File: config.mk
export PLATFORM = ihp-sg13g2
export DESIGN_NAME = spram_test_runner
export DESIGN_NICKNAME = d
export VERILOG_FILES = /design/src/rtl/spram_test_runner.sv
export SDC_FILE = /design/constraint.sdc
export NUM_CORES = 1
export LEC_CHECK = 0
export BUFFER_PORTS_ARGS = -buffer_cell sg13g2_buf_2
export CAP_MARGIN = 15
export CORE_ASPECT_RATIO = 0.7
export CORE_MARGIN = 25
export CORE_UTILIZATION = 53
export CTS_CLUSTER_DIAMETER = 60
export DETAILED_ROUTE_END_ITERATION = 6
export GPL_TIMING_DRIVEN = 0
export HOLD_SLACK_MARGIN = 0.06
export PLACE_DENSITY = 0.73
export SLEW_MARGIN = 5
export SYNTH_ARGS = -nofsm -noshare
export SYNTH_HDL_FRONTEND = slang
export SYNTH_SLANG_ARGS = --single-unit
File: constraint.sdc
create_clock -name i_clk -period 3.18 [get_ports i_clk]
set_input_delay 0.477 -clock i_clk [delete_from_list [all_inputs] [get_ports i_clk]]
set_output_delay 0.477 -clock i_clk [all_outputs]
set_load 0.01 [all_outputs]
File: src/rtl/spram_test_runner.sv
// Host-side sequencer for a run/running/passed self-test fixture: start-up delay,
// RUNS timed passes, pass count and sticky fail flag, LED-level status outputs.
//
//   state   | meaning
//   STARTUP | hold-off after reset, o_run low
//   ARM     | o_run high, waiting for fixture to report running
//   BUSY    | o_run high, waiting for fixture to finish
//   SAMPLE  | one cycle: latch the fixture's passed result
//   GAP     | o_run low so the fixture can re-arm
//   DONE    | all passes finished, absorbing until reset
module spram_test_runner #(
  parameter int STARTUP = 64,
  parameter int RUNS    = 4,
  parameter int TIMEOUT = 1_048_576,
  parameter int GAP     = 16,
  parameter int BLINK   = 24
) (
  input  logic                      i_clk,
  input  logic                      i_rst_n,
  output logic                      o_run,
  input  logic                      i_running,
  input  logic                      i_passed,
  output logic                      o_led_r,
  output logic                      o_led_g,
  output logic                      o_led_b,
  output logic                      o_done,
  output logic                      o_fail,
  output logic [$clog2(RUNS+1)-1:0] o_pass_count
);

  localparam int PW      = $clog2(RUNS + 1);
  localparam int MAX_A   = (STARTUP > TIMEOUT) ? STARTUP : TIMEOUT;
  localparam int CNT_MAX = (MAX_A > GAP) ? MAX_A : GAP;
  localparam int CW      = $clog2(CNT_MAX + 1);

  localparam logic [CW-1:0] CNT_SAT    = CW'(CNT_MAX);
  localparam logic [CW-1:0] STARTUP_TC = CW'(STARTUP - 1);
  localparam logic [CW-1:0] TMO_TC     = CW'(TIMEOUT - 1);
  localparam logic [CW-1:0] GAP_TC     = CW'(GAP - 1);
  localparam logic [PW-1:0] RUNS_V     = PW'(RUNS);

  typedef enum logic [2:0] {
    S_STARTUP = 3'd0,
    S_ARM     = 3'd1,
    S_BUSY    = 3'd2,
    S_SAMPLE  = 3'd3,
    S_GAP     = 3'd4,
    S_DONE    = 3'd5
  } state_t;

  state_t          state_q, state_d;
  logic [CW-1:0]   cnt_q, cnt_d;
  logic [PW-1:0]   passes_q, passes_d;
  logic [PW-1:0]   pass_cnt_q, pass_cnt_d;
  logic            fail_q, fail_d;
  logic            done_q, done_d;
  logic            led_r_q, led_r_d;
  logic            led_g_q, led_g_d;
  logic            led_b_q, led_b_d;
  logic [BLINK:0]  hb_q, hb_d;
  logic [1:0]      run_sync_q, pass_sync_q;
  logic            running_s, passed_s;
  logic            tmo_tc;
  logic            entering;

  assign running_s = run_sync_q[1];
  assign passed_s  = pass_sync_q[1];
  assign tmo_tc    = (cnt_q == TMO_TC);

  always_ff @(posedge i_clk or negedge i_rst_n) begin
    if (!i_rst_n) begin
      state_q     <= S_STARTUP;
      cnt_q       <= '0;
      passes_q    <= '0;
      pass_cnt_q  <= '0;
      fail_q      <= 1'b0;
      done_q      <= 1'b0;
      led_r_q     <= 1'b0;
      led_g_q     <= 1'b0;
      led_b_q     <= 1'b0;
      hb_q        <= '0;
      run_sync_q  <= '0;
      pass_sync_q <= '0;
    end else begin
      state_q     <= state_d;
      cnt_q       <= cnt_d;
      passes_q    <= passes_d;
      pass_cnt_q  <= pass_cnt_d;
      fail_q      <= fail_d;
      done_q      <= done_d;
      led_r_q     <= led_r_d;
      led_g_q     <= led_g_d;
      led_b_q     <= led_b_d;
      hb_q        <= hb_d;
      run_sync_q  <= {run_sync_q[0], i_running};
      pass_sync_q <= {pass_sync_q[0], i_passed};
    end
  end

  // A fixture response wins over a timeout landing on the same cycle.
  always_comb begin
    state_d = state_q;
    case (state_q)
      S_STARTUP: if (cnt_q == STARTUP_TC) state_d = S_ARM;
      S_ARM: begin
        if (running_s)   state_d = S_BUSY;
        else if (tmo_tc) state_d = S_GAP;
      end
      S_BUSY: begin
        if (!running_s)  state_d = S_SAMPLE;
        else if (tmo_tc) state_d = S_GAP;
      end
      S_SAMPLE: state_d = S_GAP;
      S_GAP: begin
        if (cnt_q == GAP_TC) state_d = (passes_q < RUNS_V) ? S_ARM : S_DONE;
      end
      S_DONE:  state_d = S_DONE;
      default: state_d = S_STARTUP;
    endcase
  end

  always_comb begin
    entering = (state_d != state_q);

    cnt_d = cnt_q;
    if (entering)            cnt_d = '0;
    else if (cnt_q != CNT_SAT) cnt_d = cnt_q + CW'(1);

    passes_d = passes_q;
    if (entering && (state_d == S_GAP) && (passes_q != RUNS_V))
      passes_d = passes_q + PW'(1);

    pass_cnt_d = pass_cnt_q;
    if ((state_q == S_SAMPLE) && passed_s && (pass_cnt_q != RUNS_V))
      pass_cnt_d = pass_cnt_q + PW'(1);

    fail_d = fail_q;
    if ((state_q == S_SAMPLE) && !passed_s)
      fail_d = 1'b1;
    if (((state_q == S_ARM) || (state_q == S_BUSY)) && (state_d == S_GAP))
      fail_d = 1'b1;

    done_d  = done_q | (state_d == S_DONE);
    hb_d    = hb_q + (BLINK+1)'(1);
    led_r_d = fail_d;
    led_g_d = done_d & ~fail_d;
    led_b_d = (state_d != S_DONE) & hb_d[BLINK];
  end

  always_comb begin
    o_run = (state_q == S_ARM) || (state_q == S_BUSY) || (state_q == S_SAMPLE);
  end

  assign o_led_r      = led_r_q;
  assign o_led_g      = led_g_q;
  assign o_led_b      = led_b_q;
  assign o_done       = done_q;
  assign o_fail       = fail_q;
  assign o_pass_count = pass_cnt_q;

endmodule
File: ihp-sg13g2_excerpts/config.mk
# From ihp-sg13g2/config.mk (excerpt)
# A value set with ?= is a default, which the design's own settings replace.
export DONT_USE_CELLS += \
sg13g2_lgcp_1 \
sg13g2_sighold \
sg13g2_slgcp_1 \
sg13g2_dfrbp_2
export IO_PLACER_V ?= Metal2
export IO_PLACER_H ?= Metal3
export CORE_MARGIN ?= 17.5
export PLACE_DENSITY ?= 0.65
export MIN_ROUTING_LAYER    ?= Metal2
export MAX_ROUTING_LAYER    ?= Metal5
File: ihp-sg13g2_excerpts/tech.lef
# From ihp-sg13g2/lef/sg13g2_tech.lef (excerpt)
LAYER Metal2
  TYPE ROUTING ;
  DIRECTION VERTICAL ;
  PITCH 0.48 ;
  WIDTH 0.20 ;
END Metal2
LAYER Metal3
  TYPE ROUTING ;
  DIRECTION HORIZONTAL ;
  PITCH 0.42 ;
  WIDTH 0.20 ;
END Metal3
LAYER Metal4
  TYPE ROUTING ;
  DIRECTION VERTICAL ;
  PITCH 0.48 ;
  WIDTH 0.20 ;
END Metal4
LAYER Metal5
  TYPE ROUTING ;
  DIRECTION HORIZONTAL ;
  PITCH 0.42 ;
  WIDTH 0.20 ;
END Metal5
# From ihp-sg13g2/lef/sg13g2_stdcell.lef (excerpt)
SITE CoreSite
  CLASS CORE ;
  SIZE 0.48 BY 3.78 ;
END CoreSite
File: ihp-sg13g2_excerpts/setRC.tcl
# From ihp-sg13g2/setRC.tcl (excerpt)
# Resistance in kohm and capacitance in pF, per um of wire. Final timing uses extracted values instead.
set_layer_rc -layer Metal2 -resistance 2.53519E-03 -capacitance 1.69121E-04
set_layer_rc -layer Metal3 -resistance 1.54329E-03 -capacitance 1.82832E-04
set_layer_rc -layer Metal4 -resistance 6.31424E-04 -capacitance 1.66454E-04
set_layer_rc -layer Metal5 -resistance 6.84051E-04 -capacitance 8.57431E-05
set_wire_rc -signal -resistance 2.07259E-03 -capacitance 1.73072E-04
set_wire_rc -clock -resistance 2.48603E-03 -capacitance 1.44812E-04
File: ihp-sg13g2_excerpts/cells.lib
/* An excerpt, not the whole library; the values are those that the flow read. It holds, for a
   selection of cell families, the type with the most total area after synthesis of run 1. It also
   covers part of the worst setup path after synthesis of run 1. Delay tables are given for some
   arcs of that path, cut to the rows and columns near its slews and loads. Of an arc's conditions,
   only those that set its delay on the path are kept. The other tables are samples, cut to their
   first index points. Other cells, attributes and tables are omitted. */
/* ihp-sg13g2/lib/sg13g2_stdcell_typ_1p20V_25C.lib */
library (sg13g2_stdcell_typ_1p20V_25C) {
  delay_model : table_lookup;
  capacitive_load_unit (1,pf);
  leakage_power_unit : "1pW";
  time_unit : "1ns";
  voltage_unit : "1V";
  nom_temperature : 25;
  nom_voltage : 1.2;
  operating_conditions (sg13g2_stdcell_typ_1p20V_25C) {
    process : 1;
    temperature : 25;
    voltage : 1.2;
  }
  power_lut_template (POWER_7x7ds1) {
    variable_1 : input_transition_time;
    variable_2 : total_output_net_capacitance;
  }
  lu_table_template (TIMING_DELAY_7x7ds1) {
    variable_1 : input_net_transition;
    variable_2 : total_output_net_capacitance;
  }
  power_lut_template (passive_POWER_7x1ds1) {
    variable_1 : input_transition_time;
  }
  cell (sg13g2_dfrbpq_1) {
    area : 48.9888;
    cell_leakage_power : 510.516;
    pin (Q) {
      direction : "output";
      function : "IQ";
      timing () {
        related_pin : "CLK";
        timing_sense : non_unate;
        timing_type : rising_edge;
        cell_rise (TIMING_DELAY_7x7ds1) {
          index_1 ("0.0186, 0.0966, 0.174");
          index_2 ("0.001, 0.0234");
          values ( \
            "0.156312, 0.221556", \
            "0.193883, 0.259702", \
            "0.219552, 0.28525" \
          );
        }
      }
    }
    pin (CLK) {
      direction : "input";
      capacitance : 0.00276968;
      internal_power () {
        rise_power (passive_POWER_7x1ds1) {
          index_1 ("0.0186, 0.0966");
          values ( \
            "0.0110468, 0.0106605" \
          );
        }
      }
    }
    pin (D) {
      direction : "input";
      capacitance : 0.00141962;
    }
    pin (RESET_B) {
      direction : "input";
      capacitance : 0.00508666;
    }
    ff (IQ,IQN) {
      clear : "RESET_B'";
      clocked_on : "CLK";
      next_state : "D";
    }
  }
  cell (sg13g2_inv_1) {
    area : 5.4432;
    cell_leakage_power : 63.0032;
    pin (Y) {
      direction : "output";
      function : "!(A)";
    }
    pin (A) {
      direction : "input";
      capacitance : 0.00286745;
    }
  }
  cell (sg13g2_nand4_1) {
    area : 10.8864;
    cell_leakage_power : 91.5718;
    pin (Y) {
      direction : "output";
      function : "!(A*B*C*D)";
      timing () {
        related_pin : "D";
        timing_sense : negative_unate;
        timing_type : combinational;
        cell_fall (TIMING_DELAY_7x7ds1) {
          index_1 ("0.174, 0.3294");
          index_2 ("0.001, 0.0234");
          values ( \
            "0.1265, 0.313436", \
            "0.15249, 0.354015" \
          );
        }
      }
    }
    pin (A) {
      direction : "input";
      capacitance : 0.00287103;
    }
    pin (B) {
      direction : "input";
      capacitance : 0.00301034;
    }
    pin (C) {
      direction : "input";
      capacitance : 0.00302907;
    }
    pin (D) {
      direction : "input";
      capacitance : 0.00299934;
    }
  }
  cell (sg13g2_nor2_1) {
    area : 7.2576;
    cell_leakage_power : 82.9235;
    pin (Y) {
      direction : "output";
      function : "!(A+B)";
    }
    pin (A) {
      direction : "input";
      capacitance : 0.00304068;
    }
    pin (B) {
      direction : "input";
      capacitance : 0.00291906;
    }
  }
  cell (sg13g2_or4_1) {
    area : 14.5152;
    pin (X) {
      direction : "output";
      function : "(A+B+C+D)";
      timing () {
        related_pin : "C";
        timing_sense : positive_unate;
        timing_type : combinational;
        cell_fall (TIMING_DELAY_7x7ds1) {
          index_1 ("0.0186, 0.0966, 0.174, 0.3294");
          index_2 ("0.001, 0.0234");
          values ( \
            "0.166238, 0.252877", \
            "0.191865, 0.279143", \
            "0.213231, 0.301363", \
            "0.247228, 0.338341" \
          );
        }
      }
    }
    pin (A) {
      direction : "input";
      capacitance : 0.00258785;
    }
    pin (B) {
      direction : "input";
      capacitance : 0.00249715;
    }
    pin (C) {
      direction : "input";
      capacitance : 0.00246439;
    }
    pin (D) {
      direction : "input";
      capacitance : 0.00238229;
    }
  }
  cell (sg13g2_xnor2_1) {
    area : 14.5152;
    cell_leakage_power : 194.767;
    pin (Y) {
      direction : "output";
      function : "!(A^B)";
      internal_power () {
        related_pin : "B";
        rise_power (POWER_7x7ds1) {
          index_1 ("0.0186, 0.0966");
          index_2 ("0.001, 0.0234, 0.039");
          values ( \
            "0.00795466, 0.0079216, 0.00774113", \
            "0.00761747, 0.00777512, 0.00773681" \
          );
        }
      }
    }
    pin (A) {
      direction : "input";
      capacitance : 0.00562179;
    }
    pin (B) {
      direction : "input";
      capacitance : 0.00508831;
    }
  }
  cell (sg13g2_xor2_1) {
    area : 14.5152;
    pin (X) {
      direction : "output";
      function : "(A^B)";
      timing () {
        related_pin : "B";
        timing_sense : positive_unate;
        timing_type : combinational;
        when : "!A";
        cell_rise (TIMING_DELAY_7x7ds1) {
          index_1 ("0.0966, 0.174");
          index_2 ("0.001, 0.0234");
          values ( \
            "0.106176, 0.236836", \
            "0.127468, 0.258204" \
          );
        }
      }
    }
    pin (A) {
      direction : "input";
      capacitance : 0.00574527;
    }
    pin (B) {
      direction : "input";
      capacitance : 0.00513561;
    }
  }
}
# == Use of the excerpt's cells after synthesis of run 1 ==
# synth_cells_by_type
lib_cell,count,area_um2
dfrbpq_1,63,3086.3
xnor2_1,27,391.9
xor2_1,20,290.3
nor2_1,34,246.8
nand4_1,16,174.2
inv_1,16,87.1
or4_1,4,58.1
types not in the excerpt (20),102,999.7
all cells,282,5334.3

# == Worst setup path after synthesis of run 1, arc by arc ==
# No wires, ideal clock.
# synth_launch
kind,reg-to-reg
launch_clk_at_ns,0.0000
# synth_arcs
lib_cell,pins,edges,input_slew_ns,load_pF,cell_delay_ns,t_out_ns
dfrbpq_1,CLK -> Q,rise -> rise,0.0000,0.0145,0.1867,0.1867
nand4_1,B -> Y,rise -> fall,0.0691,0.0106,0.1656,0.3522
or4_1,C -> X,fall -> fall,0.1558,0.0133,0.2563,0.6086
nor4_2,D -> Y,fall -> rise,0.0756,0.0177,0.1813,0.7899
nand4_1,D -> Y,rise -> fall,0.2103,0.0192,0.2876,1.0775
nor3_1,C -> Y,fall -> rise,0.2476,0.0052,0.1518,1.2294
xor2_1,B -> X,rise -> rise,0.1372,0.0014,0.1197,1.3491
# synth_capture
arrival_ns,1.3491
t_required_ns,3.0566
slack_ns,1.7075

==> reports/qor.yml, run 1 <==
run_status:
  status: "complete, but fails checks"
  violations: "max-fanout violations"
floorplan:
  taps: 0
  ios: 13
  fp.dieH_um: 134
  die_area_um2: 22800
  die_x_um: 170
  core_um2: 9450
  num_rows: 21
  initial_core_util: 0.565
clock_tree:
  clkSinkCount: 63
  clock_latency_ps: 330
  clock_path_buffers: 2
  htreeDepth: 4
  cts-hold-fix-buffers: 0
  cts_buffers: 17
  clk_pin_slew_ps: 30
  tritoncts: "built"
  cts_setup_buffers: 0
  post_cts_resized: 0
  clockRootBuffer: "buf_4"
power:
  p_leak_nw: 251
  p_int_w: 0.00144
  switching_share: 0.135
  switchingPower_w: 0.000225
  finalPower_w: 0.00167
  powerDensity_nw_per_um2: 281
  ir_drop_mv: 2.64
  p_comb_frac: 0.009
  p_clk_frac: 0.354
  p_seq_frac: 0.637
final_layout:
  diodes: 0
  area_growth_syn_to_layout_pct: 11.5
  nets: 332
  layout_commonest_cell: "dfrbpq_1"
  most-common-layout-cells: "dfrbpq_1, nor2_1, xnor2_1"
  layout-drive-gt1-share: 0.0948
place:
  dpl.hpwl_um: 5680
  gp_congestion: 0.492
  portBuffers: 12
timing:
  slew_viol_final: 0
  period_share: 0.562
  setup_viol: 0
  fmax_mhz: 559
  min_period_ps: 1790
  drv_fanout: 1
  slew_headroom: 0.848
  rsz0062_at_grt: "no"
  hold_slack_ps: 193
  fin_skew_ps: 3.96
  hold_viol: 0
  tightest_slew_ps: 380
  tns_ps: 0
grt:
  grt_usage: 0.0511
  grt_max_degree: 17
  antenna_found_initial: 0
  grt_pass1_wl_um: 12900
  grt_pass1_vias: 2210
  grt-ovfl-total: 0
setup_path:
  worstPathRequired_ps: 3390
  cp-end-kind: "flip-flop"
  worstPathArrival_ps: 2000
  critPathKind: "flip-flop to flip-flop"
  path_max_fanout: 8
  startpoint_type: "flip-flop"
synthesis:
  synth_area_leader_cell: "dfrbpq_1"
  synth_fp_nets: 286
  ys_ff_latch: 63
  synth.cell_area_um2: 5330
  synthTopCellsByArea: "dfrbpq_1, xnor2_1, xor2_1"
  yosys_warnings: 1
  ys_seq_area_frac: 0.579
  synth_top_area_frac: 0.579
  syn_area_per_cell_um2: 18.9
  synth_cell_type_count: 27
  netlist_instances: 282
route:
  dr_total_vias: 2056
  drc: 0
  firstDrtPassIters: 4
  ant_nets: 0
  wirelength_um: 7540
  vias_per_cell: 6.29
  drtIter0Drc: 127
  wl_per_cell_um: 23.1
min_path:
  hp-class: "flip-flop to flip-flop"
flow_run:
  drv_cap: 0
==> worst paths after layout <==
| path | startpoint | to | slack (ps) | depth (start not counted) |
|---|---|---|---|---|
| worst max-delay path | cnt_q[2]$_DFFE_PN0P_ | cnt_q[20]$_DFFE_PN0P_ | 1390 | 9 |
| worst max register to register | cnt_q[2]$_DFFE_PN0P_ | cnt_q[20]$_DFFE_PN0P_ | 1390 | 9 |
| max in group asynchronous | i_rst_n | hb_q[0]$_DFF_PN0_ | 2140 | 4 |
| min in group asynchronous | i_rst_n | passes_q[1]$_DFFE_PN0P_ | 490 | 2 |
| worst min-delay path | run_sync_q[0]$_DFF_PN0_ | run_sync_q[1]$_DFF_PN0_ | 190 | 0 |
| worst min register to register | run_sync_q[0]$_DFF_PN0_ | run_sync_q[1]$_DFF_PN0_ | 190 | 0 |
==> layout make-up <==
cell class	count	area [um^2]
Multi-Input combinational cell	197	2120
Clock buffer	17	392
Buffer	6	43.5
Sequential cell	63	3090
Timing Repair Buffer	27	218
Fill cell	472	3500
Inverter	16	87.1
Clock inverter	1	5.44
==> registers in the layout, summed over array words and instances, names as in the netlist <==
register / count
o_done: 1
o_led_g: 1
passes_q: 3
run_sync_q: 2
o_led_b: 1
cnt_q: 21
hb_q: 25
o_pass_count: 3
o_led_r: 1
state_q: 3
pass_sync_q: 2
==> per-stage QoR <==
stage / setup slack [ps] / util / instance area, um^2 / instances
CTS: 1390 / 0.630 / 5950 / 327
detailed placement: 1410 / 0.588 / 5550 / 309
floorplan: 1710 / - / 5330 / 282
global placement: 1500 / 0.576 / 5440 / 294
global route: 1180 / 0.630 / 5950 / 327
finish: 1390 / 0.630 / 5950 / 327
==> cells by family (layout without fill, tap and decap cells) <==
family / count (synthesis) / after routing / share of synthesized area
and+or+nand+nor: 130 / 130 / 0.227
DFF: 63 / 63 / 0.579
xor gates and xnor gates: 47 / 47 / 0.128
buffers and inverters: 22 / 67 / 0.0245
AOI/OAI and AO/OA: 18 / 18 / 0.0350
muxes: 2 / 2 / 0.00680
==> power by group through the flow <==
stage                     combinational, W  sequential [W]  clock (W)
final                            0.0000148         0.00106   0.000592
after global routing             0.0000169         0.00106   0.000639
after global placement           0.0000117         0.00107          0
after detailed placement         0.0000151         0.00107          0
after CTS                        0.0000153         0.00106   0.000603
after floorplan                0.000000775         0.00107          0
==> critical path: stages (launching register included) <==
cell	delay, ps
dfrbpq_1	240
nand4_1	150
buf_1	170
nor4_2	340
and2_1	210
o21ai_1	70
nand4_1	90
buf_1	120
buf_1	190
nor2_1	80
==> synth_stat cells (all sizes together) <==
library cell / count
a21o: 4
a21oi: 8
a221oi: 1
a22oi: 2
and2: 4
and3: 2
and4: 4
buf: 6
dfrbpq: 63
inv: 16
mux2: 2
nand2: 22
nand2b: 2
nand3: 14
nand3b: 1
nand4: 16
nor2: 34
nor2b: 4
nor3: 7
nor4: 10
o21ai: 3
or2: 3
or3: 3
or4: 4
xnor2: 27
xor2: 20
==> routing by layer <==
metal / GRT usage / wire length, um / vias up
Metal1: - / - / 1104
Metal4: 0 / 52 / 2
Metal2: 0.117 / 3660 / 935
Metal5: 0 / 1 / -
Metal3: 0.0900 / 3830 / 15
Note: power is estimated with default switching activity, not from simulation.
==> run 2, diff against run 1 <==
==> constraint.sdc (replaced) <==
create_clock -name i_clk -period 1.7 [get_ports i_clk]
set_input_delay 0.255 -clock i_clk [delete_from_list [all_inputs] [get_ports i_clk]]
set_output_delay 0.255 -clock i_clk [all_outputs]
set_load 0.01 [all_outputs]
==> reports/qor.yml, run 2 (same netlist as run 1, synthesis figures left out) <==
place:
  gp_congestion: 0.492  # unchanged
  dpl_cell_area_um2: 5550  # unchanged
  dpl.hpwl_um: 5680  # unchanged
  portBuffers: 12  # unchanged
timing:
  slew_headroom: 0.850  # +0.00141
  hold_viol: 0  # unchanged
  fin_skew_ps: 5.11  # +1.15 ps
  slew_viol_final: 0  # unchanged
  min_period_ps: 1570  # -216 ps
  fmax_mhz: 636  # +14%
  period_share: 0.925  # +0.363
  setup_viol: 0  # unchanged
  tightest_slew_ps: 376  # -3.54 ps
  rsz0062_at_grt: "yes"
  drv_fanout: 1  # unchanged
grt:
  grt-busiest-layer: "Metal2"
  grt_use_metal4: 0  # unchanged
  antenna_found_initial: 0  # unchanged
  use_metal3: 0.0906  # +0.000615
  grt_max_degree: 17  # unchanged
  use_metal2: 0.119  # +0.00120
  grt-ovfl-total: 0  # unchanged
  grt_pass1_wl_um: 13000  # +0.84%
  grt_usage: 0.0516  # +0.000436
  grt_pass1_vias: 2236  # +1.2%
power:
  p_leak_nw: 248  # -1.3%
  switching_share: 0.134  # about the same
  powerDensity_nw_per_um2: 519  # +85%
  finalPower_w: 0.00313  # +87%
  p_seq_frac: 0.636  # about the same
  switchingPower_w: 0.000420  # +87%
  ir_drop_mv: 4.95  # +87%
  p_comb_frac: 0.010  # about the same
  p_int_w: 0.00271  # +87%
  p_clk_frac: 0.354  # about the same
setup_path:
  r2r_slack_ps: 130  # -1260 ps
  critPathKind: "flip-flop to flip-flop"
  timing.rr.end: "cnt_q[20]$_DFFE_PN0P_"
  reg2reg_depth: 7  # -2
  worstPathArrival_ps: 1780  # -220 ps
  cp-end-kind: "flip-flop"
  startpoint_type: "flip-flop"
  worstPathRequired_ps: 1910  # -1480 ps
  path_max_fanout: 8  # unchanged
  r2r-start: "cnt_q[14]$_DFFE_PN0P_"
route:
  wirelength_um: 7640  # +1.3%
  drc: 0  # unchanged
  ant_nets: 0  # unchanged
  vias_per_cell: 6.25  # -0.67%
  dr_total_vias: 2086  # +1.5%
  wl_per_cell_um: 22.9  # -0.81%
  drtIter0Drc: 113  # -11%
  firstDrtPassIters: 4  # unchanged
clock_tree:
  clock_latency_ps: 330  # about the same
  clkSinkCount: 63  # unchanged
  cts_buffers: 17  # unchanged
  clock_path_buffers: 2  # unchanged
  post_cts_resized: 0  # unchanged
  clockRootBuffer: "buf_4"
  clk_pin_slew_ps: 30  # about the same
  tritoncts: "built"
  htreeDepth: 4  # unchanged
final_layout:
  largest_reg_flops: 25  # unchanged
  reg_top3: "hb_q (25), cnt_q (21)"
  area_growth_syn_to_layout_pct: 13.0
  nets: 339  # +2.1%
  layout-drive-gt1-share: 0.0958  # +0.00101
  regMostFlops: "hb_q"
  most-common-layout-cells: "dfrbpq_1, nor2_1, xnor2_1"
  layout_commonest_cell: "dfrbpq_1"
  final_area_um2: 6030  # +1.3%
  diodes: 0  # unchanged
floorplan:
  die_x_um: 170  # unchanged
  die_area_um2: 22800  # unchanged
  ios: 13  # unchanged
  fp.dieH_um: 134  # unchanged
  initial_core_util: 0.565  # unchanged
  num_rows: 21  # unchanged
  core_um2: 9450  # unchanged
  taps: 0  # unchanged
min_path:
  hp-class: "flip-flop to flip-flop"
  min_to: "run_sync_q[1]$_DFF_PN0_"
  hold_path_startpoint: "run_sync_q[0]$_DFF_PN0_"
  hold_depth: 0  # unchanged
run_status:
  status: "complete, but fails checks"
  violations: "max-fanout violations"
flow_run:
  drv_cap: 0  # unchanged
==> run 2: metrics by stage <==
step	hold WS, ps	setup slack (ps)	TNS (ps)	cells	util
floorplan	184	228	0	282	-
global placement	185	17.5	0	294	0.576
detailed placement	184	-72.4	-1060	309	0.588
CTS	193	108	0	332	0.636
global route	198	-32.3	-174	334	0.638
finish	193	128	0	334	0.638
==> run 2: final cells by class <==
| cell class | count | area (um^2) |
|---|---|---|
| plain buffers | 6 | 43.5 |
| multi-input cells | 197 | 2120 |
| clock buffers | 17 | 392 |
| fillers | 465 | 3420 |
| repair buffers | 34 | 294 |
| flip-flops and latches | 63 | 3090 |
| clock inverters | 1 | 5.44 |
| inverters | 16 | 87.1 |
==> run 2: timing repair <==
| action | 4_1_cts | 5_1_grt |
|---|---|---|
| endpoints found under the setup margin | 19 | 15 |
| hold endpoints to repair | 2 | 0 |
| pin swaps | 2 | 1 |
| hold buffers | 2 | 0 |
| setup buffers | 3 | 2 |
==> run 2: worst max-delay path by stage <==
| stage | startpoint | end | depth (start not counted) |
|---|---|---|---|
| final | cnt_q[14]$_DFFE_PN0P_ | cnt_q[20]$_DFFE_PN0P_ | 7 |
| after global routing | cnt_q[2]$_DFFE_PN0P_ | passes_q[2]$_DFFE_PN0P_ | 8 |
| after CTS | cnt_q[14]$_DFFE_PN0P_ | cnt_q[20]$_DFFE_PN0P_ | 7 |
| after detailed placement | cnt_q[2]$_DFFE_PN0P_ | cnt_q[20]$_DFFE_PN0P_ | 9 |
| after global placement | hb_q[0]$_DFF_PN0_ | hb_q[20]$_DFF_PN0_ | 6 |
| after floorplan | hb_q[1]$_DFF_PN0_ | hb_q[20]$_DFF_PN0_ | 6 |
==> run 2: metal layers <==
layer,wire [um],part of all wire
Metal2,3650,0.48
Metal3,3900,0.51
Metal4,96,0.013
Metal5,1,0.00013
==> run 2: power groups by stage <==
stage / Combinational [W] / Clock, W / Sequential [W]
3_5_place_dp: 0.0000283 / 0 / 0.00201
6_report: 0.0000305 / 0.00111 / 0.00199
3_3_place_gp: 0.0000218 / 0 / 0.00201
2_1_floorplan: 0.00000143 / 0 / 0.00201
5_1_grt: 0.0000344 / 0.00119 / 0.00199
4_1_cts: 0.0000313 / 0.00113 / 0.00199
==> run 2: critical path, cell delays in order, from the launching register on <==
cell      delay, ps
dfrbpq_1        210
or4_1           260
nor4_1          310
nand4_1         170
nand4_1         120
buf_1           120
buf_1           190
nor2_1           80
==> run 3, diff against run 2 <==
--- a/config.mk
+++ b/config.mk
@@ -10,6 +10,7 @@
 export CORE_ASPECT_RATIO = 0.7
 export CORE_MARGIN = 25
 export CORE_UTILIZATION = 53
+export CTS_BUF_LIST = sg13g2_buf_8
 export CTS_CLUSTER_DIAMETER = 60
 export DETAILED_ROUTE_END_ITERATION = 6
 export GPL_TIMING_DRIVEN = 0
==> reports/qor.yml, run 3 (same netlist as run 1, synthesis figures left out) <==
setup_path:
  worstPathRequired_ps: 1800  # -110 ps
  worstPathArrival_ps: 1670  # -110 ps
  path_max_fanout: 8  # unchanged
  cp-end-kind: "flip-flop"
  startpoint_type: "flip-flop"
  critPathKind: "flip-flop to flip-flop"
clock_tree:
  cts-hold-fix-buffers: 0  # -2
  clock_latency_ps: 230  # -100 ps
  clkSinkCount: 63  # unchanged
  tritoncts: "built"
  clockRootBuffer: "buf_8"
  clk_pin_slew_ps: 30  # about the same
  clock_path_buffers: 2  # unchanged
  htreeDepth: 4  # unchanged
  post_cts_resized: 0  # unchanged
  cts_buffers: 17  # unchanged
place:
  gp_congestion: 0.492  # unchanged
  portBuffers: 12  # unchanged
  dpl.hpwl_um: 5680  # unchanged
timing:
  setup_viol: 0  # unchanged
  slew_viol_final: 0  # unchanged
  slew_headroom: 0.849  # about the same
  tns_ps: 0  # unchanged
  hold_viol: 0  # unchanged
  fmax_mhz: 638  # +0.33%
  fin_skew_ps: 4.44  # -0.677 ps
  min_period_ps: 1570  # -5.22 ps
  rsz0062_at_grt: "yes"
  drv_fanout: 1  # unchanged
  period_share: 0.922  # -0.00307
  tightest_slew_ps: 378  # +1.38 ps
grt:
  use_metal3: 0.0909  # +0.000308
  grt_max_degree: 17  # unchanged
  grt_use_metal4: 0  # unchanged
  grt_usage: 0.0518  # +0.000218
  grt-ovfl-total: 0  # unchanged
  use_metal2: 0.119  # +0.000600
  antenna_found_initial: 0  # unchanged
  grt_pass1_vias: 2230  # -0.27%
  grt_pass1_wl_um: 13000  # +0.17%
  grt-busiest-layer: "Metal2"
power:
  switchingPower_w: 0.000420  # about the same
  powerDensity_nw_per_um2: 524  # +0.92%
  p_comb_frac: 0.009  # about the same
  ir_drop_mv: 8.28  # +67%
  p_seq_frac: 0.634  # -0.002
  p_clk_frac: 0.357  # +0.003
  p_leak_nw: 248  # +0.30%
  switching_share: 0.134  # -0.000823
  p_int_w: 0.00272  # +0.62%
floorplan:
  die_area_um2: 22800  # unchanged
  num_rows: 21  # unchanged
  initial_core_util: 0.565  # unchanged
  ios: 13  # unchanged
  die_x_um: 170  # unchanged
  fp.dieH_um: 134  # unchanged
  core_um2: 9450  # unchanged
  taps: 0  # unchanged
final_layout:
  layout_commonest_cell: "dfrbpq_1"
  reg_top3: "hb_q (25), cnt_q (21)"
  regMostFlops: "hb_q"
  layout-drive-gt1-share: 0.0964  # +0.000577
  nets: 337  # -0.59%
  nFillCells: 468  # +0.65%
  finish.utilization: 0.635  # -0.00250
  largest_reg_flops: 25  # unchanged
  area_growth_syn_to_layout_pct: 12.5
  most-common-layout-cells: "dfrbpq_1, nor2_1, xnor2_1"
  diodes: 0  # unchanged
route:
  drtIter0Drc: 99  # -12%
  ant_nets: 0  # unchanged
  vias_per_cell: 6.27  # +0.46%
  dr_total_vias: 2083  # -0.14%
  wirelength_um: 7650  # about the same
  firstDrtPassIters: 4  # unchanged
  drc: 0  # unchanged
  wl_per_cell_um: 23.0  # +0.68%
run_status:
  status: "complete, but fails checks"
  violations: "max-fanout violations"
min_path:
  hp-class: "primary input to flip-flop"
flow_run:
  drv_cap: 0  # unchanged
## run 3: per-layer routing
metal	routed length (um)	vias up
Metal4	69	0
Metal2	3700	954
Metal5	0	-
Metal1	-	1111
Metal3	3880	18
## run 3: final timing paths
kind	start	slack [ps]	endpoint	cells past startpoint
setup / recovery	cnt_q[14]$_DFFE_PN0P_	130	cnt_q[20]$_DFFE_PN0P_	7
hold / removal	i_running	120	run_sync_q[0]$_DFF_PN0_	1
setup reg to reg	cnt_q[14]$_DFFE_PN0P_	130	cnt_q[20]$_DFFE_PN0P_	7
hold reg to reg	run_sync_q[0]$_DFF_PN0_	190	run_sync_q[1]$_DFF_PN0_	0
max in group asynchronous	i_rst_n	780	hb_q[0]$_DFF_PN0_	4
min in group asynchronous	i_rst_n	380	passes_q[1]$_DFFE_PN0P_	2
## run 3: metrics by stage
stage               worst slack, ps  std cells  area, um^2  total power, W  hold slack (ps)
floorplan                       228        282        5330         0.00201              184
global placement               17.5        294        5440         0.00203              185
detailed placement            -72.4        309        5550         0.00204              184
CTS                             109        330        5990         0.00316              104
global route                  -29.2        332        6000         0.00323             96.6
finish                          133        332        6000         0.00314              118
## run 3: final cells by class
class	instances	area, um^2	share of cell area
Inverter	16	87.1	0.0145
Clock inverter	1	5.44	0.000907
Buffer	6	43.5	0.00726
Multi-Input combinational cell	197	2120	0.353
Sequential cell	63	3090	0.514
Clock buffer	17	401	0.0668
Timing Repair Buffer	32	261	0.0435
## run 3: power by group through the flow
stage | Clock (W) | Sequential (W) | Combinational [W]
finish | 0.00112 | 0.00199 | 0.0000278
global route | 0.00121 | 0.00199 | 0.0000315
CTS | 0.00114 | 0.00199 | 0.0000286
detailed placement | 0 | 0.00201 | 0.0000283
global placement | 0 | 0.00201 | 0.0000218
floorplan | 0 | 0.00201 | 0.00000143
## run 3: worst max-delay path, stage by stage (launching register included)
cell,delay [ps]
dfrbpq_1,210
or4_1,260
nor4_1,300
nand4_1,170
nand4_1,120
buf_1,110
buf_1,190
nor2_1,80
## run 3: what timing repair did
action / in CTS / in global routing
endpoints found under the setup margin: 19 / 16
pin swaps: 2 / 1
cloned: 0 / 0
setup buffers: 3 / 2
